This run uses the ASAP7 PDK with modified .lib files. The gates' delay, capacitance and power values were changed, so the results differ from those of the original ASAP7. The other PDK files (.lef, .gds, wire RC) are unchanged.

`src/rtl/vr16_pkg.sv`:
```
// Shared definitions for the vr16 datapath: widths, opcodes, register indices
// and the execute-stage state encoding.
package vr16_pkg;

    localparam int DATA_W     = 16;
    localparam int MUL_CYCLES = 16;

    localparam logic [3:0] OP_ADD       = 4'd0;
    localparam logic [3:0] OP_SUB       = 4'd1;
    localparam logic [3:0] OP_AND       = 4'd2;
    localparam logic [3:0] OP_OR        = 4'd3;
    localparam logic [3:0] OP_XOR       = 4'd4;
    localparam logic [3:0] OP_NOT       = 4'd5;
    localparam logic [3:0] OP_SHL       = 4'd6;
    localparam logic [3:0] OP_SHR       = 4'd7;
    localparam logic [3:0] OP_MUL       = 4'd8;
    localparam logic [3:0] OP_MOV       = 4'd9;
    localparam logic [3:0] OP_NOP_FIRST = 4'd10;
    localparam logic [3:0] OP_NOP_LAST  = 4'd15;

    localparam logic [1:0] REG_A = 2'b00;
    localparam logic [1:0] REG_B = 2'b01;
    localparam logic [1:0] REG_C = 2'b10;
    localparam logic [1:0] REG_D = 2'b11;

    typedef enum logic {
        ST_IDLE = 1'b0,
        ST_MUL  = 1'b1
    } exec_state_t;

endpackage

```
`src/rtl/seq_multiplier.sv`:
```
// Shift-add multiplier retiring one multiplier bit per clock. o_done and
// o_product describe the step being taken at the coming edge, so the caller
// can capture the finished product on the same edge the last step completes.
module seq_multiplier
    import vr16_pkg::*;
(
    input  logic                  clk,
    input  logic                  reset,
    input  logic                  i_start,
    input  logic [DATA_W-1:0]     i_op_a,
    input  logic [DATA_W-1:0]     i_op_b,
    output logic                  o_busy,
    output logic                  o_done,
    output logic [2*DATA_W-1:0]   o_product
);

    localparam int CNT_W = $clog2(MUL_CYCLES);

    logic                r_busy;
    logic [CNT_W-1:0]    r_count;
    logic [2*DATA_W-1:0] r_acc;
    logic [2*DATA_W-1:0] r_mcand;
    logic [DATA_W-1:0]   r_mplier;
    logic                w_last;
    logic [2*DATA_W-1:0] w_next_acc;

    assign w_last     = r_busy && (r_count == CNT_W'(MUL_CYCLES - 1));
    assign w_next_acc = r_acc + (r_mplier[0] ? r_mcand : '0);

    assign o_busy    = r_busy;
    assign o_done    = w_last;
    assign o_product = w_next_acc;

    // Load operands on start, then add the shifted multiplicand for each set multiplier bit
    always_ff @(posedge clk or posedge reset) begin
        if (reset) begin
            r_busy   <= 1'b0;
            r_count  <= '0;
            r_acc    <= '0;
            r_mcand  <= '0;
            r_mplier <= '0;
        end else if (i_start && !r_busy) begin
            r_busy   <= 1'b1;
            r_count  <= '0;
            r_acc    <= '0;
            r_mcand  <= {{DATA_W{1'b0}}, i_op_a};
            r_mplier <= i_op_b;
        end else if (r_busy) begin
            r_acc    <= w_next_acc;
            r_mcand  <= {r_mcand[2*DATA_W-2:0], 1'b0};
            r_mplier <= {1'b0, r_mplier[DATA_W-1:1]};
            r_count  <= r_count + 1'b1;
            if (w_last) begin
                r_busy <= 1'b0;
            end
        end
    end

endmodule

```
`src/rtl/exec_stage.sv`:
```
// Execute/writeback stage in front of the 4x16 register file. Forwards the
// pending writeback into both operands, runs single-cycle ALU ops directly and
// hands MUL to the sequential multiplier while holding off new issues.
module exec_stage
    import vr16_pkg::*;
(
    input  logic              clk,
    input  logic              reset,
    input  logic              issue_valid,
    output logic              issue_ready,
    input  logic [3:0]        opcode,
    input  logic [1:0]        dest,
    input  logic [1:0]        src1,
    input  logic [1:0]        src2,
    output logic [1:0]        read_operand_one_reg,
    output logic [1:0]        read_operand_two_reg,
    input  logic [DATA_W-1:0] operand_one_reg,
    input  logic [DATA_W-1:0] operand_two_reg,
    output logic              write_enable,
    output logic [1:0]        store_at,
    output logic [DATA_W-1:0] alu_result,
    output logic              zero_flag,
    output logic              carry_flag,
    output logic              busy
);

    exec_state_t           r_state;
    exec_state_t           w_next_state;
    logic                  r_we;
    logic [1:0]            r_store;
    logic [DATA_W-1:0]     r_result;
    logic                  r_zero;
    logic                  r_carry;
    logic [1:0]            r_mul_dest;

    logic                  w_accept;
    logic                  w_mul_start;
    logic                  w_mul_done;
    logic                  w_mul_busy;
    logic [2*DATA_W-1:0]   w_mul_product;
    logic [DATA_W-1:0]     w_op1;
    logic [DATA_W-1:0]     w_op2;
    logic [DATA_W:0]       w_sum;
    logic [DATA_W:0]       w_diff;
    logic [DATA_W-1:0]     w_alu_res;
    logic                  w_alu_carry;
    logic                  w_alu_wb;

    assign read_operand_one_reg = src1;
    assign read_operand_two_reg = src2;

    assign issue_ready = (r_state == ST_IDLE);
    assign busy        = (r_state == ST_MUL);
    assign w_accept    = issue_valid && issue_ready;
    assign w_mul_start = w_accept && (opcode == OP_MUL);

    // The register file only commits a write at the end of the strobe cycle,
    // so a source matching the pending destination must take alu_result
    assign w_op1 = (r_we && (r_store == src1)) ? r_result : operand_one_reg;
    assign w_op2 = (r_we && (r_store == src2)) ? r_result : operand_two_reg;

    assign w_sum  = {1'b0, w_op1} + {1'b0, w_op2};
    assign w_diff = {1'b0, w_op1} - {1'b0, w_op2};

    assign write_enable = r_we;
    assign store_at     = r_store;
    assign alu_result   = r_result;
    assign zero_flag    = r_zero;
    assign carry_flag   = r_carry;

    seq_multiplier u_mul (
        .clk       (clk),
        .reset     (reset),
        .i_start   (w_mul_start),
        .i_op_a    (w_op1),
        .i_op_b    (w_op2),
        .o_busy    (w_mul_busy),
        .o_done    (w_mul_done),
        .o_product (w_mul_product)
    );

    // Single-cycle ALU result and carry; MUL and NOPs produce no direct writeback
    always_comb begin
        w_alu_res   = '0;
        w_alu_carry = 1'b0;
        w_alu_wb    = 1'b1;
        case (opcode)
            OP_ADD: begin w_alu_res = w_sum[DATA_W-1:0];  w_alu_carry = w_sum[DATA_W];  end
            OP_SUB: begin w_alu_res = w_diff[DATA_W-1:0]; w_alu_carry = w_diff[DATA_W]; end
            OP_AND: w_alu_res = w_op1 & w_op2;
            OP_OR:  w_alu_res = w_op1 | w_op2;
            OP_XOR: w_alu_res = w_op1 ^ w_op2;
            OP_NOT: w_alu_res = ~w_op1;
            OP_SHL: begin w_alu_res = {w_op1[DATA_W-2:0], 1'b0}; w_alu_carry = w_op1[DATA_W-1]; end
            OP_SHR: begin w_alu_res = {1'b0, w_op1[DATA_W-1:1]}; w_alu_carry = w_op1[0]; end
            OP_MOV: w_alu_res = w_op1;
            default: w_alu_wb = 1'b0;
        endcase
    end

    // Next-state: leave IDLE on an accepted MUL, return when the last multiply step retires
    always_comb begin
        w_next_state = r_state;
        case (r_state)
            ST_IDLE: if (w_mul_start) w_next_state = ST_MUL;
            ST_MUL:  if (w_mul_done && w_mul_busy) w_next_state = ST_IDLE;
            default: w_next_state = ST_IDLE;
        endcase
    end

    // State register; reset aborts any multiply in flight
    always_ff @(posedge clk or posedge reset) begin
        if (reset) begin
            r_state <= ST_IDLE;
        end else begin
            r_state <= w_next_state;
        end
    end

    // Writeback registers: strobe for one cycle per result, otherwise hold data and flags
    always_ff @(posedge clk or posedge reset) begin
        if (reset) begin
            r_we       <= 1'b0;
            r_store    <= '0;
            r_result   <= '0;
            r_zero     <= 1'b0;
            r_carry    <= 1'b0;
            r_mul_dest <= '0;
        end else begin
            r_we <= 1'b0;
            if (r_state == ST_MUL && w_mul_done) begin
                r_we     <= 1'b1;
                r_store  <= r_mul_dest;
                r_result <= w_mul_product[DATA_W-1:0];
                r_zero   <= (w_mul_product[DATA_W-1:0] == '0);
                r_carry  <= |w_mul_product[2*DATA_W-1:DATA_W];
            end else if (w_mul_start) begin
                r_mul_dest <= dest;
            end else if (w_accept && w_alu_wb) begin
                r_we     <= 1'b1;
                r_store  <= dest;
                r_result <= w_alu_res;
                r_zero   <= (w_alu_res == '0);
                r_carry  <= w_alu_carry;
            end
        end
    end

endmodule

```
`config.mk`:
```
export PLATFORM = asap7
export DESIGN_NAME = exec_stage
export DESIGN_NICKNAME = d
export VERILOG_FILES = /design/src/rtl/vr16_pkg.sv /design/src/rtl/seq_multiplier.sv /design/src/rtl/exec_stage.sv
export SDC_FILE = /design/constraint.sdc
export NUM_CORES = 1
export LEC_CHECK = 0
export BUFFER_PORTS_ARGS = -buffer_cell BUFx4_ASAP7_75t_R
export CORE_MARGIN = 2.5
export CORE_UTILIZATION = 40
export CORNER = TC
export CTS_BUF_LIST = BUFx8_ASAP7_75t_R
export CTS_CLUSTER_DIAMETER = 10
export DETAILED_ROUTE_END_ITERATION = 8
export GPL_TIMING_DRIVEN = 1
export PLACE_DENSITY = 0.64
export SLEW_MARGIN = 15
export SYNTH_ARGS = -nofsm -noshare
export SYNTH_HDL_FRONTEND = slang
export SYNTH_SLANG_ARGS = --single-unit
export TC_NLDM_LIB_FILES = /design/modified/asap7sc7p5t_AO_RVT_TT_nldm_211120.lib /design/modified/asap7sc7p5t_INVBUF_RVT_TT_nldm_220122.lib /design/modified/asap7sc7p5t_OA_RVT_TT_nldm_211120.lib /design/modified/asap7sc7p5t_SIMPLE_RVT_TT_nldm_211120.lib /design/modified/asap7sc7p5t_SEQ_RVT_TT_nldm_220123.lib
```
`constraint.sdc`:
```
# times in ps, capacitances in fF
create_clock -name clk -period 670 [get_ports clk]
set_input_delay 201 -clock clk [delete_from_list [all_inputs] [get_ports clk]]
set_output_delay 201 -clock clk [all_outputs]
set_load 2 [all_outputs]
```
`asap7_excerpts/config.mk`:
```
# Some lines of asap7/config.mk
# A value set with ?= is a default, which the design's own settings replace.
export DONT_USE_CELLS          = *x1p*_ASAP7* *xp*_ASAP7*
export DONT_USE_CELLS          += SDF* ICG*
export MIN_ROUTING_LAYER       ?= M2
export MIN_CLK_ROUTING_LAYER   ?= M4
export MAX_ROUTING_LAYER       ?= M7
```
`asap7_excerpts/tech.lef`:
```
# Some lines of asap7/lef/asap7_tech_1x_201209.lef
LAYER M1
  TYPE ROUTING ;
  DIRECTION VERTICAL ;
  PITCH 0.036 ;
  WIDTH 0.018 ;
END M1
LAYER M2
  TYPE ROUTING ;
  DIRECTION HORIZONTAL ;
  WIDTH 0.018 ;
  PITCH 0.045 0.036 ;
END M2
LAYER M3
  TYPE ROUTING ;
  DIRECTION VERTICAL ;
  PITCH 0.036 ;
  WIDTH 0.018 ;
END M3
LAYER M4
  TYPE ROUTING ;
  DIRECTION HORIZONTAL ;
  PITCH 0.048 ;
  WIDTH 0.024 ;
END M4
LAYER M5
  TYPE ROUTING ;
  DIRECTION VERTICAL ;
  PITCH 0.048 ;
  WIDTH 0.024 ;
END M5
LAYER M6
  TYPE ROUTING ;
  DIRECTION HORIZONTAL ;
  PITCH 0.064 ;
  WIDTH 0.032 ;
END M6
LAYER M7
  TYPE ROUTING ;
  DIRECTION VERTICAL ;
  PITCH 0.064 ;
  WIDTH 0.032 ;
  TYPE ROUTING ;
  DIRECTION VERTICAL ;
END M7
# Some lines of asap7/lef/asap7sc7p5t_28_R_1x_220121a.lef
SITE asap7sc7p5t
  CLASS CORE ;
  SIZE 0.054 BY 0.270 ;
END asap7sc7p5t
```
`asap7_excerpts/setRC.tcl`:
```
# Some lines of asap7/setRC.tcl
# kohm/um and fF/um, for estimates until the routed wires are extracted.
set_layer_rc -layer M2 -resistance 4.62311E-02 -capacitance 1.84542E-01
set_layer_rc -layer M3 -resistance 3.63251E-02 -capacitance 1.53955E-01
set_layer_rc -layer M4 -resistance 2.03083E-02 -capacitance 1.89434E-01
set_layer_rc -layer M5 -resistance 1.93005E-02 -capacitance 1.71593E-01
set_layer_rc -layer M6 -resistance 1.18619E-02 -capacitance 1.76146E-01
set_layer_rc -layer M7 -resistance 1.25311E-02 -capacitance 1.47030E-01
set_wire_rc -signal -resistance 3.23151E-02 -capacitance 1.73323E-01
set_wire_rc -clock -resistance 5.13971E-02 -capacitance 1.44549E-01
```
`asap7_excerpts/modified/cells.lib`:
```
/* modified .lib: these are not the original PDK's values */
/* An excerpt, not the whole library; the values are the modified ones that the flow read. It holds,
   for a selection of cell families, the type with the most total area after synthesis. Some cells
   of the worst setup path after layout are included. Delay tables are given for some arcs of that
   path, cut to the rows and columns near its slews and loads. Of an arc's conditions, only those
   that set its delay on the path are kept. The other tables are samples, cut to their first index
   points. Units and nominal conditions, the same in each file, are given once. Other cells,
   attributes and tables are omitted. */
/* /design/modified/asap7sc7p5t_AO_RVT_TT_nldm_211120.lib (modified) */
library (asap7sc7p5t_AO_RVT_TT_nldm_211120) {
  delay_model : table_lookup;
  capacitive_load_unit (1,ff);
  leakage_power_unit : "1pW";
  time_unit : "1ps";
  voltage_unit : "1V";
  nom_voltage : 0.7;
  lu_table_template (delay_template_7x7_x1) {
    variable_1 : input_net_transition;
    variable_2 : total_output_net_capacitance;
  }
  power_lut_template (power_template_7x7_x1) {
    variable_1 : input_transition_time;
    variable_2 : total_output_net_capacitance;
  }
  cell (AO21x1_ASAP7_75t_R) {
    area : 0.08748;
    leakage_power () {
      value : 342.159;
    }
    pin (Y) {
      direction : output;
      function : "(A1 * A2) + (B)";
      max_capacitance : 46.08;
      internal_power () {
        related_pin : "B";
        when : "(!A1 * !A2)";
        rise_power (power_template_7x7_x1) {
          index_1 ("5, 10");
          index_2 ("0.72, 1.44");
          values ( \
            "0.128361, 0.13351", \
            "0.123078, 0.127936" \
          );
        }
      }
    }
    pin (A1) {
      direction : input;
      capacitance : 0.66723;
      rise_capacitance : 0.66723;
      fall_capacitance : 0.656975;
    }
    pin (A2) {
      direction : input;
      capacitance : 0.684024;
      rise_capacitance : 0.684024;
      fall_capacitance : 0.683532;
    }
    pin (B) {
      direction : input;
      capacitance : 0.684884;
      rise_capacitance : 0.677412;
      fall_capacitance : 0.684884;
    }
  }
  cell (AO31x2_ASAP7_75t_R) {
    area : 0.23328;
    pin (Y) {
      direction : output;
      function : "(A1 * A2 * A3) + (B)";
      max_capacitance : 92.16;
      timing () {
        related_pin : "A3";
        timing_sense : positive_unate;
        timing_type : combinational;
        cell_rise (delay_template_7x7_x1) {
          index_1 ("10, 20, 40, 80");
          index_2 ("1.44, 2.88");
          values ( \
            "18.6929, 21.7809", \
            "20.1684, 23.2419", \
            "22.5779, 25.6943", \
            "26.308, 29.5128" \
          );
        }
      }
    }
    pin (A1) {
      direction : input;
      capacitance : 1.32907;
      rise_capacitance : 1.31458;
      fall_capacitance : 1.32907;
    }
    pin (A2) {
      direction : input;
      capacitance : 1.23713;
      rise_capacitance : 1.23713;
      fall_capacitance : 1.23479;
    }
    pin (A3) {
      direction : input;
      capacitance : 1.22478;
      rise_capacitance : 1.22478;
      fall_capacitance : 1.22137;
    }
    pin (B) {
      direction : input;
      capacitance : 1.09413;
      rise_capacitance : 1.09413;
      fall_capacitance : 1.09266;
    }
  }
}
/* /design/modified/asap7sc7p5t_INVBUF_RVT_TT_nldm_220122.lib (modified) */
library (asap7sc7p5t_INVBUF_RVT_TT_nldm_211120) {
  lu_table_template (delay_template_7x7_x1) {
    variable_1 : input_net_transition;
    variable_2 : total_output_net_capacitance;
  }
  cell (BUFx2_ASAP7_75t_R) {
    area : 0.0729;
    leakage_power () {
      value : 311.051;
    }
    pin (Y) {
      direction : output;
      function : "A";
      max_capacitance : 92.16;
    }
    pin (A) {
      direction : input;
      capacitance : 0.587707;
      rise_capacitance : 0.587707;
      fall_capacitance : 0.587653;
    }
  }
  cell (BUFx4_ASAP7_75t_R) {
    area : 0.10206;
    pin (Y) {
      direction : output;
      function : "A";
      max_capacitance : 184.32;
      timing () {
        related_pin : "A";
        timing_sense : positive_unate;
        timing_type : combinational;
        cell_fall (delay_template_7x7_x1) {
          index_1 ("5, 10");
          index_2 ("2.88, 5.76");
          values ( \
            "26.759, 30.4783", \
            "28.452, 32.1497" \
          );
        }
      }
    }
    pin (A) {
      direction : input;
      capacitance : 0.592626;
      rise_capacitance : 0.592626;
      fall_capacitance : 0.592453;
    }
  }
  cell (INVx1_ASAP7_75t_R) {
    area : 0.04374;
    leakage_power () {
      value : 103.852;
    }
    pin (Y) {
      direction : output;
      function : "!A";
      max_capacitance : 46.08;
      timing () {
        related_pin : "A";
        timing_sense : negative_unate;
        timing_type : combinational;
        cell_fall (delay_template_7x7_x1) {
          index_1 ("5, 10, 20");
          index_2 ("1.44, 2.88");
          values ( \
            "8.56414, 13.3397", \
            "10.3628, 15.1335", \
            "13.6418, 18.7697" \
          );
        }
      }
    }
    pin (A) {
      direction : input;
      capacitance : 0.681921;
      rise_capacitance : 0.681921;
      fall_capacitance : 0.681612;
    }
  }
}
/* /design/modified/asap7sc7p5t_OA_RVT_TT_nldm_211120.lib (modified) */
library (asap7sc7p5t_OA_RVT_TT_nldm_211120) {
  lu_table_template (delay_template_7x7_x1) {
    variable_1 : input_net_transition;
    variable_2 : total_output_net_capacitance;
  }
  cell (OA211x2_ASAP7_75t_R) {
    area : 0.11664;
    leakage_power () {
      value : 373.933;
    }
    pin (Y) {
      direction : output;
      function : "(A1 * B * C) + (A2 * B * C)";
      max_capacitance : 92.16;
      timing () {
        related_pin : "A1";
        timing_sense : positive_unate;
        timing_type : combinational;
        cell_rise (delay_template_7x7_x1) {
          index_1 ("5, 10, 20");
          index_2 ("1.44, 2.88, 5.76");
          values ( \
            "23.7048, 27.4773, 33.7758", \
            "24.9744, 28.7516, 35.0427", \
            "27.7633, 31.5269, 37.7994" \
          );
        }
      }
    }
    pin (A1) {
      direction : input;
      capacitance : 0.522258;
      rise_capacitance : 0.516942;
      fall_capacitance : 0.522258;
    }
    pin (A2) {
      direction : input;
      capacitance : 0.553092;
      rise_capacitance : 0.552817;
      fall_capacitance : 0.553092;
    }
    pin (B) {
      direction : input;
      capacitance : 0.421379;
      rise_capacitance : 0.421379;
      fall_capacitance : 0.414677;
    }
    pin (C) {
      direction : input;
      capacitance : 0.432766;
      rise_capacitance : 0.432766;
      fall_capacitance : 0.423566;
    }
  }
}
/* /design/modified/asap7sc7p5t_SIMPLE_RVT_TT_nldm_211120.lib (modified) */
library (asap7sc7p5t_SIMPLE_RVT_TT_nldm_211120) {
  lu_table_template (delay_template_7x7_x1) {
    variable_1 : input_net_transition;
    variable_2 : total_output_net_capacitance;
  }
  power_lut_template (power_template_7x7_x1) {
    variable_1 : input_transition_time;
    variable_2 : total_output_net_capacitance;
  }
  cell (AND2x2_ASAP7_75t_R) {
    area : 0.08748;
    leakage_power () {
      value : 248.645;
    }
    pin (Y) {
      direction : output;
      function : "(A * B)";
      max_capacitance : 92.16;
    }
    pin (A) {
      direction : input;
      capacitance : 0.521992;
      rise_capacitance : 0.521992;
      fall_capacitance : 0.507711;
    }
    pin (B) {
      direction : input;
      capacitance : 0.568428;
      rise_capacitance : 0.568107;
      fall_capacitance : 0.568428;
    }
  }
  cell (AND5x1_ASAP7_75t_R) {
    area : 0.11664;
    pin (Y) {
      direction : output;
      function : "(A * B * C * D * E)";
      max_capacitance : 368.64;
      timing () {
        related_pin : "E";
        timing_sense : positive_unate;
        timing_type : combinational;
        cell_rise (delay_template_7x7_x1) {
          index_1 ("10, 20");
          index_2 ("5.76, 11.52");
          values ( \
            "65.3139, 90.2692", \
            "67.0009, 91.9479" \
          );
        }
      }
    }
    pin (A) {
      direction : input;
      capacitance : 0.55669;
      rise_capacitance : 0.554626;
      fall_capacitance : 0.55669;
    }
    pin (B) {
      direction : input;
      capacitance : 0.505075;
      rise_capacitance : 0.505075;
      fall_capacitance : 0.493538;
    }
    pin (C) {
      direction : input;
      capacitance : 0.504073;
      rise_capacitance : 0.504073;
      fall_capacitance : 0.491277;
    }
    pin (D) {
      direction : input;
      capacitance : 0.505627;
      rise_capacitance : 0.505627;
      fall_capacitance : 0.491688;
    }
    pin (E) {
      direction : input;
      capacitance : 0.545426;
      rise_capacitance : 0.545426;
      fall_capacitance : 0.530404;
    }
  }
  cell (FAx1_ASAP7_75t_R) {
    area : 0.20412;
    pin (CON) {
      direction : output;
      function : "(!A * !B) + (!A * !CI) + (!B * !CI)";
      max_capacitance : 46.08;
      timing () {
        related_pin : "CI";
        timing_sense : negative_unate;
        timing_type : combinational;
        when : "(!A * B)";
        cell_rise (delay_template_7x7_x1) {
          index_1 ("10, 20");
          index_2 ("1.44, 2.88");
          values ( \
            "20.1845, 29.1003", \
            "22.6066, 31.5102" \
          );
        }
      }
    }
    pin (SN) {
      direction : output;
      function : "(A * B * !CI) + (A * !B * CI) + (!A * B * CI) + (!A * !B * !CI)";
      max_capacitance : 46.08;
    }
    pin (A) {
      direction : input;
      capacitance : 2.13754;
      rise_capacitance : 2.13325;
      fall_capacitance : 2.13754;
    }
    pin (B) {
      direction : input;
      capacitance : 2.33615;
      rise_capacitance : 2.33516;
      fall_capacitance : 2.33615;
    }
    pin (CI) {
      direction : input;
      capacitance : 1.74852;
      rise_capacitance : 1.74599;
      fall_capacitance : 1.74852;
    }
  }
  cell (MAJx2_ASAP7_75t_R) {
    area : 0.13122;
    leakage_power () {
      value : 369.685;
    }
    pin (Y) {
      direction : output;
      function : "(A * B) + (A * C) + (B * C)";
      max_capacitance : 92.16;
    }
    pin (A) {
      direction : input;
      capacitance : 0.699213;
      rise_capacitance : 0.698787;
      fall_capacitance : 0.699213;
    }
    pin (B) {
      direction : input;
      capacitance : 1.31942;
      rise_capacitance : 1.30896;
      fall_capacitance : 1.31942;
    }
    pin (C) {
      direction : input;
      capacitance : 1.12204;
      rise_capacitance : 1.12204;
      fall_capacitance : 1.12107;
    }
  }
  cell (NAND2x1_ASAP7_75t_R) {
    area : 0.08748;
    leakage_power () {
      value : 176.997;
    }
    pin (Y) {
      direction : output;
      function : "(!A) + (!B)";
      max_capacitance : 46.08;
      timing () {
        related_pin : "A";
        timing_sense : negative_unate;
        timing_type : combinational;
        cell_rise (delay_template_7x7_x1) {
          index_1 ("5, 10");
          index_2 ("0.72, 1.44, 2.88");
          values ( \
            "9.75447, 12.5408, 17.9754", \
            "11.3669, 14.2448, 19.6612" \
          );
        }
      }
    }
    pin (A) {
      direction : input;
      capacitance : 0.792146;
      rise_capacitance : 0.792146;
      fall_capacitance : 0.763177;
    }
    pin (B) {
      direction : input;
      capacitance : 0.792265;
      rise_capacitance : 0.791074;
      fall_capacitance : 0.792265;
    }
  }
  cell (NOR2x1_ASAP7_75t_R) {
    area : 0.08748;
    leakage_power () {
      value : 185.462;
    }
    pin (Y) {
      direction : output;
      function : "(!A * !B)";
      max_capacitance : 46.08;
      timing () {
        related_pin : "A";
        timing_sense : negative_unate;
        timing_type : combinational;
        cell_rise (delay_template_7x7_x1) {
          index_1 ("5, 10");
          index_2 ("0.72, 1.44, 2.88");
          values ( \
            "9.30614, 12.1194, 17.6615", \
            "10.8138, 13.6492, 19.2202" \
          );
        }
      }
    }
    pin (A) {
      direction : input;
      capacitance : 1.05143;
      rise_capacitance : 1.01193;
      fall_capacitance : 1.05143;
    }
    pin (B) {
      direction : input;
      capacitance : 1.06804;
      rise_capacitance : 1.06804;
      fall_capacitance : 1.06545;
    }
  }
  cell (OR2x2_ASAP7_75t_R) {
    area : 0.08748;
    leakage_power () {
      value : 340.922;
    }
    pin (Y) {
      direction : output;
      function : "(A) + (B)";
      max_capacitance : 92.16;
      timing () {
        related_pin : "A";
        timing_sense : positive_unate;
        timing_type : combinational;
        cell_rise (delay_template_7x7_x1) {
          index_1 ("20, 40");
          index_2 ("1.44, 2.88");
          values ( \
            "20.5315, 23.4382", \
            "25.6627, 28.6023" \
          );
        }
      }
    }
    pin (A) {
      direction : input;
      capacitance : 0.445911;
      rise_capacitance : 0.436003;
      fall_capacitance : 0.445911;
    }
    pin (B) {
      direction : input;
      capacitance : 0.458272;
      rise_capacitance : 0.458272;
      fall_capacitance : 0.457212;
    }
  }
  cell (TIEHIx1_ASAP7_75t_R) {
    area : 0.04374;
    leakage_power () {
      value : 1.85889;
    }
    pin (H) {
      direction : output;
      function : "1";
    }
  }
  cell (XNOR2x2_ASAP7_75t_R) {
    area : 0.16038;
    leakage_power () {
      value : 418.67;
    }
    pin (Y) {
      direction : output;
      function : "(A * B) + (!A * !B)";
      max_capacitance : 92.16;
      internal_power () {
        related_pin : "B";
        when : "!A";
        rise_power (power_template_7x7_x1) {
          index_1 ("5, 10, 20");
          index_2 ("1.44, 2.88, 5.76");
          values ( \
            "0.465206, 0.472653, 0.479969", \
            "0.461445, 0.468583, 0.475632", \
            "0.455907, 0.463044, 0.470494" \
          );
        }
      }
    }
    pin (A) {
      direction : input;
      capacitance : 0.797577;
      rise_capacitance : 0.794082;
      fall_capacitance : 0.797577;
    }
    pin (B) {
      direction : input;
      capacitance : 0.771085;
      rise_capacitance : 0.771085;
      fall_capacitance : 0.685331;
    }
  }
  cell (XOR2x2_ASAP7_75t_R) {
    area : 0.16038;
    pin (Y) {
      direction : output;
      function : "(A * !B) + (!A * B)";
      max_capacitance : 92.16;
      timing () {
        related_pin : "B";
        timing_sense : negative_unate;
        timing_type : combinational;
        when : "A";
        cell_rise (delay_template_7x7_x1) {
          index_1 ("5, 10, 20, 40");
          index_2 ("1.44, 2.88");
          values ( \
            "21.7981, 24.3376", \
            "22.9642, 25.5039", \
            "25.2854, 27.8248", \
            "29.2225, 31.806" \
          );
        }
      }
    }
    pin (A) {
      direction : input;
      capacitance : 0.755086;
      rise_capacitance : 0.688101;
      fall_capacitance : 0.755086;
    }
    pin (B) {
      direction : input;
      capacitance : 0.797065;
      rise_capacitance : 0.797065;
      fall_capacitance : 0.790756;
    }
  }
}
/* /design/modified/asap7sc7p5t_SEQ_RVT_TT_nldm_220123.lib (modified) */
library (asap7sc7p5t_SEQ_RVT_TT_nldm_220123) {
  lu_table_template (delay_template_7x7) {
    variable_1 : input_net_transition;
    variable_2 : total_output_net_capacitance;
  }
  power_lut_template (passive_power_template_7x1) {
    variable_1 : input_transition_time;
  }
  cell (DFFASRHQNx1_ASAP7_75t_R) {
    area : 0.37908;
    leakage_power () {
      value : 617.508;
    }
    pin (QN) {
      direction : output;
      function : "IQN";
      max_capacitance : 46.08;
      timing () {
        related_pin : "CLK";
        timing_sense : non_unate;
        timing_type : rising_edge;
        cell_rise (delay_template_7x7) {
          index_1 ("5, 10");
          index_2 ("0.72, 1.44, 2.88");
          values ( \
            "35.9002, 39.5308, 45.5011", \
            "37.1075, 40.7369, 46.7113" \
          );
        }
      }
    }
    pin (CLK) {
      direction : input;
      capacitance : 0.50456;
      rise_capacitance : 0.50456;
      fall_capacitance : 0.502595;
      internal_power () {
        when : "(!D * !RESETN * !SETN * !QN)";
        rise_power (passive_power_template_7x1) {
          index_1 ("5, 10, 20");
          values ( \
            "0.304396, 0.301083, 0.29552" \
          );
        }
      }
    }
    pin (D) {
      direction : input;
      capacitance : 0.61223;
      rise_capacitance : 0.61223;
      fall_capacitance : 0.609043;
    }
    pin (RESETN) {
      direction : input;
      capacitance : 0.806371;
      rise_capacitance : 0.806371;
      fall_capacitance : 0.803683;
    }
    pin (SETN) {
      direction : input;
      capacitance : 1.1766;
      rise_capacitance : 1.17419;
      fall_capacitance : 1.1766;
    }
    ff (IQN,IQNN) {
      clear : "!SETN";
      clocked_on : "CLK";
      next_state : "!D";
      preset : "!RESETN";
    }
  }
}
```
The following results are with the modified .lib, not the original.
# Word level (Yosys, flattened, before mapping)

Cells that the tools add are included.

Output and inout bits: 27
Register bits: 109
Input port bits: 45

Bitwise operators: 6
$add $sub $neg: 4
Muxes and demuxes: 35
Reductions and logical operators: 19
Equality and inequality tests: 13

Operators by type and width:

| cell                | count |
|---|---|
| $mux 32             | 5 |
| $pmux 16 s9         | 1 |
| $mux 16             | 7 |
| $add 32x32->32      | 1 |
| $logic_not 16->1    | 2 |
| $add 16x16->17      | 1 |
| $sub 16x16->17      | 1 |
| $and 16x16->16      | 1 |
| $eq 4x3->1 const B  | 4 |
| $not 16->16         | 1 |
| $or 16x16->16       | 1 |
| $reduce_or 16->1    | 1 |
| $xor 16x16->16      | 1 |
| $mux 1              | 15 |
| $eq 4x4->1 const B  | 3 |
| $logic_and 1x1->1   | 9 |
| $reduce_or 9->1     | 1 |
| $eq 4x2->1 const B  | 2 |
| $mux 4              | 2 |
| $mux 2              | 3 |
| $add 4x1->4 const B | 1 |
| $eq 2x2->1          | 2 |
| $eq 4x1->1 const B  | 1 |
| $logic_not 4->1     | 1 |
| 7 further kinds     | 10 |

# Depth between registers and ports, before layout

Word-level depth: 9
Gate-level depth with buffers: 20

# Cells and area by module

From an unflattened synthesis, not the netlist that was laid out.

Cells, all modules: 1680
Area total of the unflattened synthesis: 211.410 um2

By module, submodules not included:

| module         | cells an instance | area an instance (um2) | instances | seq. area each (um2) |
|---|---|---|---|---|
| seq_multiplier | 913               | 120.445                | 1         | 32.222 |
| exec_stage     | 767               | 90.965                 | 1         | 9.098 |

# Worst setup path after synthesis

No wires, ideal clock.

Path type: in2reg
Start: in src1[0]
End: reg r_zero, in the netlist zero_flag
Path buffers: 1
Path slack: -13.2 ps
Data required time: 656.9 ps
Stages: 16
Data arrival time: 670.1 ps
Cells stage by stage: XNOR2x2 > BUFx4f > OR4x1 > OAI21x1 > INVx1 > FAx1 > AND2x2 > AO21x1 > AO222x2 > INVx1 > AND3x1 > AND3x1 > AND4x1 > AND5x1 > AND5x1 > AO31x2

Cells in the longest elaborated chain, start to end: 9
Elaborated cells between the ends (all ways): 14

RTL lines:

| item                                   | RTL line          | RTL |
|---|---|---|
| from (decl)                            | exec_stage.sv:13  | `input logic [1:0] src1,` |
| $eq 2x2->1 *                           | exec_stage.sv:59  | `assign w_op1 = (r_we && (r_store == src1)) ? r_result : operand_one_reg;` |
| $logic_and 1x1->1 *                    | exec_stage.sv:59  |  |
| $mux 16 *                              | exec_stage.sv:59  |  |
| $sub 16x16->17 (tied with other cells) | exec_stage.sv:63  | `assign w_diff = {1'b0, w_op1} - {1'b0, w_op2};` |
| $pmux 16 s9 *                          | exec_stage.sv:87  | `case (opcode)` |
| $logic_not 16->1 *                     | exec_stage.sv:143 | `r_zero <= (w_alu_res == '0);` |
| $mux 1 *                               | exec_stage.sv:139 | `end else if (w_accept && w_alu_wb) begin` |
| $mux 1 *                               | exec_stage.sv:137 | `end else if (w_mul_start) begin` |
| $mux 1 *                               | exec_stage.sv:131 | `if (r_state == ST_MUL && w_mul_done) begin` |
| to (signal assigned)                   | exec_stage.sv:135 | `r_zero <= (w_mul_product[DATA_W-1:0] == '0);` |
| to (signal assigned)                   | exec_stage.sv:143 |  |
| to (decl)                              | exec_stage.sv:32  | `logic r_zero;` |

Mark *: on every way between the ends. The rest lies on a longest branch, timed or not. The select of a mux whose other input is x is not followed.
A chain may end at the register's enable or synchronous reset.

# Worst setup path in the final report

Ends and elaborated chain as after synthesis.

# Cells and area after synthesis, for the excerpt's cell types

Cells by type:

| cell type        | count | area (um2) |
|---|---|---|
| DFFASRHQNx1      | 109   | 41.320 |
| AO21x1           | 183   | 16.009 |
| XNOR2x2          | 85    | 13.632 |
| NAND2x1          | 92    | 8.048 |
| BUFx2            | 99    | 7.217 |
| OA211x2          | 56    | 6.532 |
| AND2x2           | 74    | 6.474 |
| INVx1            | 144   | 6.299 |
| NOR2x1           | 70    | 6.124 |
| OR2x2            | 62    | 5.424 |
| MAJx2            | 33    | 4.330 |
| AO31x2           | 17    | 3.966 |
| XOR2x2           | 14    | 2.245 |
| FAx1             | 3     | 0.612 |
| AND5x1           | 3     | 0.350 |
| TIEHIx1          | 1     | 0.044 |
| other types (29) | 497   | 59.705 |
| all cells        | 1542  | 188.330 |

# Cell delays on the worst setup path of the routed design

Loads are pin plus wire capacitance. Wire resistance can move a delay away from a plain table lookup.

Path type: in2reg
Input arrival: 201.0 ps

Arcs:

| cell type | pins    | transitions | input wire delay (ps) | input transition (ps) | fanout | load capacitance (fF) | cell delay (ps) | output arrival (ps) |
|---|---|---|---|---|---|---|---|---|
| BUFx4     | A->Y    | fall->fall  | 0.1                   | 0.2                   | 3      | 2.42                  | 24.5            | 225.5 |
| XOR2x2    | B->Y    | fall->rise  | 0.2                   | 12.5                  | 3      | 2.32                  | 25.0            | 250.7 |
| AND4x1    | D->Y    | rise->rise  | 0.3                   | 11.5                  | 3      | 1.84                  | 39.0            | 290.0 |
| OR2x2     | A->Y    | rise->rise  | 0.2                   | 27.2                  | 2      | 1.30                  | 22.1            | 312.3 |
| AND2x2    | B->Y    | rise->rise  | 0.0                   | 9.2                   | 2      | 1.28                  | 21.6            | 333.9 |
| INVx1     | A->Y    | rise->fall  | 0.1                   | 11.7                  | 1      | 1.92                  | 12.4            | 346.4 |
| FAx1      | CI->CON | fall->rise  | 0.2                   | 16.5                  | 2      | 1.96                  | 25.0            | 371.5 |
| FAx1      | CON->SN | rise->fall  | 0.0                   | 41.3                  | 1      | 0.75                  | 14.5            | 386.1 |
| AO21x1    | A1->Y   | fall->fall  | 0.1                   | 21.4                  | 1      | 0.83                  | 21.2            | 407.3 |
| AO222x2   | C1->Y   | fall->fall  | 0.1                   | 9.0                   | 1      | 0.82                  | 32.6            | 440.0 |
| INVx1     | A->Y    | fall->rise  | 0.1                   | 12.0                  | 1      | 0.72                  | 9.4             | 449.5 |
| AND3x1    | B->Y    | rise->rise  | 0.1                   | 10.3                  | 2      | 1.64                  | 30.5            | 480.0 |
| AND3x1    | B->Y    | rise->rise  | 0.1                   | 21.9                  | 1      | 0.92                  | 29.4            | 509.5 |
| AND4x1    | D->Y    | rise->rise  | 0.1                   | 15.4                  | 1      | 1.13                  | 35.7            | 545.3 |
| AND5x1    | E->Y    | rise->rise  | 0.2                   | 19.3                  | 1      | 1.88                  | 49.9            | 595.4 |
| AND5x1    | D->Y    | rise->rise  | 0.5                   | 27.8                  | 1      | 1.29                  | 48.7            | 644.6 |
| AO31x2    | A3->Y   | rise->rise  | 0.1                   | 22.6                  | 1      | 0.69                  | 18.9            | 663.6 |

Data arrival time: 663.6 ps
Data required time: 720.1 ps
Path slack: 56.5 ps

The following results are with the modified .lib, not the original.
==> impl_metrics.env <==
export IMPL_dp_final_hpwl_um=3890
export IMPL_holdCritStartpoint="u_mul.r_mcand[25]"
export IMPL_clk_pin_slew_ps=24
export IMPL_drc=0
export IMPL_async_flop_share_pct=100
export IMPL_seq_area_um2=41.3
export IMPL_cts_resized=0
export IMPL_place_congestion=0.595
export IMPL_syn_inst=1542
export IMPL_yosysWarningCount=1
export IMPL_drive_gt1_share_pct=34.5
export IMPL_rsz0062_at_grt="no"
export IMPL_reg2reg_depth=15
export IMPL_io_buffer_count=71
export IMPL_std_cell_rows=79
export IMPL_grt_pass1_vias=13500
export IMPL_num_vias=15600
export IMPL_grt_ovfl_total=0
export IMPL_p_total_w=0.00157
export IMPL_syn_avg_cell_area_um2=0.122
export IMPL_crit_path_end_kind="register"
export IMPL_path_max_fanout=3
export IMPL_cts_root_buf="BUFx8"
export IMPL_outcome="completed"
export IMPL_grt_max_degree=72
export IMPL_path_class="input pin to register"
export IMPL_max_slew_margin_rel_pct=28.6
export IMPL_post_route_period_util_pct=91.6
export IMPL_min_period_ps=614
export IMPL_first_pass_iters=4
export IMPL_die_height_um=26.7
export IMPL_nets=1731
export IMPL_postCtsSetupBuffers=0
export IMPL_wl_per_cell_um=2.74
export IMPL_setup_viol=0
export IMPL_crit_required_ps=720
export IMPL_ioPinCount=72
export IMPL_fin_setup_tns_ps=0
export IMPL_drt_iter0_markers=469
export IMPL_initial_utilization_pct=40.8
export IMPL_p_leak_nw=364
export IMPL_synth_top_flop_cell="DFFASRHQNx1"
export IMPL_worstPathArrival_ps=664
export IMPL_core_area_um2=462
export IMPL_drtAntennaViolNets=0
export IMPL_via_per_inst=8.47
export IMPL_worst_slew_pin_slew_ps=228
export IMPL_die_area_um2=713
export IMPL_antenna_cells=0
export IMPL_maxSlewViolCount=0
export IMPL_finClkSkew_ps=5.73
export IMPL_hold_end="u_mul.r_mcand[26]"
export IMPL_fin_area_um2=205
export IMPL_rr_startpoint="write_enable"
export IMPL_clkSinkCount=109
export IMPL_syn_area_um2=188
export IMPL_dpl_instance_area_um2=202
export IMPL_worst_setup_path_start_kind="input pin"
export IMPL_wl_um=5060
export IMPL_numCtsBuffers=9
export IMPL_cts_hold_buf=0
export IMPL_r2r_slack_ps=141
export IMPL_r2r_end="zero_flag"
export IMPL_cts_tree="built"
export IMPL_seq_area_frac_synth_pct=21.9
export IMPL_htree_num_levels=3
export IMPL_fmax_ghz=1.63
export IMPL_multi_input_area_um2=131
export IMPL_gr_max_usage_layer="M2"
export IMPL_fp_dieW_um=26.7
export IMPL_grt_use_m3_pct=16.3
export IMPL_m4_usage_pct=2.41
export IMPL_ys_ff_latch=109
export IMPL_yosysUniqueCellTypes=45
export IMPL_irDropWorstVdd_mv=2.51
export IMPL_power_density_mw_per_mm2=7650
export IMPL_hold_viol=0
export IMPL_nFillCells=2399
export IMPL_grt_pass1_wl_um=7630
export IMPL_synthToLayoutAreaGrowth_pct=8.79
export IMPL_drv_cap=0
export IMPL_hold_depth=1
export IMPL_clkLatencyLatePin_ps=64
export IMPL_hold_path_class="register to register"
export IMPL_grt_use_total_pct=8.30
export IMPL_grt_use_m2_pct=20.3
export IMPL_clockBufferDepth=2
==> logic make-up after synthesis <==
| family | share of synthesized area, % |
|---|---|
| other | 0.0232 |
| adders and majority gates | 2.62 |
| AOI/OAI and AO/OA | 34.2 |
| and+or+nand+nor | 24.2 |
| xor gates and xnor gates | 8.62 |
| DFF | 21.9 |
| buffers and inverters | 8.32 |
==> where the power goes <==
part / switching [W] / total, W / leakage, nW / internal [W]
Clock: 0.0000859 / 0.000167 / 7.31 / 0.0000807
Combinational: 0.000479 / 0.000964 / 320 / 0.000485
Sequential: 0.000133 / 0.000436 / 36.3 / 0.000303
==> cell usage after synthesis (54+ instances only) <==
cell type | n | area, µm²
AND2x2 | 74 | 6.47
AND3x1 | 54 | 4.72
AO21x1 | 183 | 16.0
BUFx2 | 99 | 7.22
DFFASRHQNx1 | 109 | 41.3
INVx1 | 144 | 6.30
NAND2x1 | 92 | 8.05
NOR2x1 | 70 | 6.12
OA211x2 | 56 | 6.53
OR2x2 | 62 | 5.42
OR3x1 | 58 | 5.07
XNOR2x2 | 85 | 13.6
==> area by class of cell <==
class | instances | area share, %
clock buffer | 9 | 0.769
multi-input combinational | 1169 | 64.1
sequential | 109 | 20.2
tap | 158 | 2.25
timing repair buffer | 139 | 6.61
inverter | 146 | 3.20
clock inverter | 7 | 0.598
tie | 109 | 2.33
==> layout by cell type (no fill, tap or decap), drive strengths merged, types with 4 or more instances in the layout <==
cell         n
XOR2        16
AO211        8
OAI22        5
NOR2        70
BUF        148
XNOR2       85
DFFASRHQN  109
OA31        12
OA211       56
AND3        54
AO22        26
AOI21       30
OR2         62
NAND3       10
OA22         8
AO32        17
OR5          8
AOI221       7
AO21       183
AO221       38
TIEHI      109
AND4        25
INV        151
MAJ         33
OR4         39
AO222        7
AO31        17
OAI21       51
AND2        74
AOI22       20
AOI211       4
OR3         58
NAND2       92
OA21        42
==> per-stage QoR <==
stage / instances / setup WS, ps / hold WS [ps] / utilization [%]
after detailed placement: 1830 / -1.07 / 48.9 / 43.8
final: 1846 / 56.5 / 47.0 / 44.4
after global routing: 1846 / 51.9 / 49.3 / 44.4
after global placement: 1830 / 3.78 / 48.6 / 43.8
after CTS: 1846 / 64.3 / 46.0 / 44.4
after floorplan: 1650 / 2.92 / 44.2 / -
==> how the worst max path moves through the flow <==
stage                  from         to  slack (ps)
floorplan           src1[0]  zero_flag           3
global placement    src1[0]  zero_flag           4
detailed placement  src1[0]  zero_flag          -1
CTS                 src1[0]  zero_flag          64
global route        src1[0]  zero_flag          52
finish              src1[0]  zero_flag          56
==> worst max-delay path, stage by stage <==
cell	delay, ps
BUFx4	24
XOR2x2	25
AND4x1	39
OR2x2	22
AND2x2	22
INVx1	12
FAx1	40
AO21x1	21
AO222x2	33
INVx1	9
AND3x1	30
AND3x1	29
AND4x1	36
AND5x1	50
AND5x1	49
AO31x2	19
==> registers in the layout, summed over array words and instances (netlist names) <==
name,count
u_mul.o_busy,1
carry_flag,1
write_enable,1
store_at,2
busy,1
u_mul.r_acc,32
u_mul.r_mcand,32
zero_flag,1
u_mul.r_mplier,16
r_mul_dest,2
alu_result,16
u_mul.r_count,4
==> layer usage <==
metal	wire length, µm	up-vias
M4	559	69
M2	2020	8830
M3	2400	1034
M5	86	0
M6	0	0
M1	-	5695
M7	0	-
(Power assumes the default switching activity.)
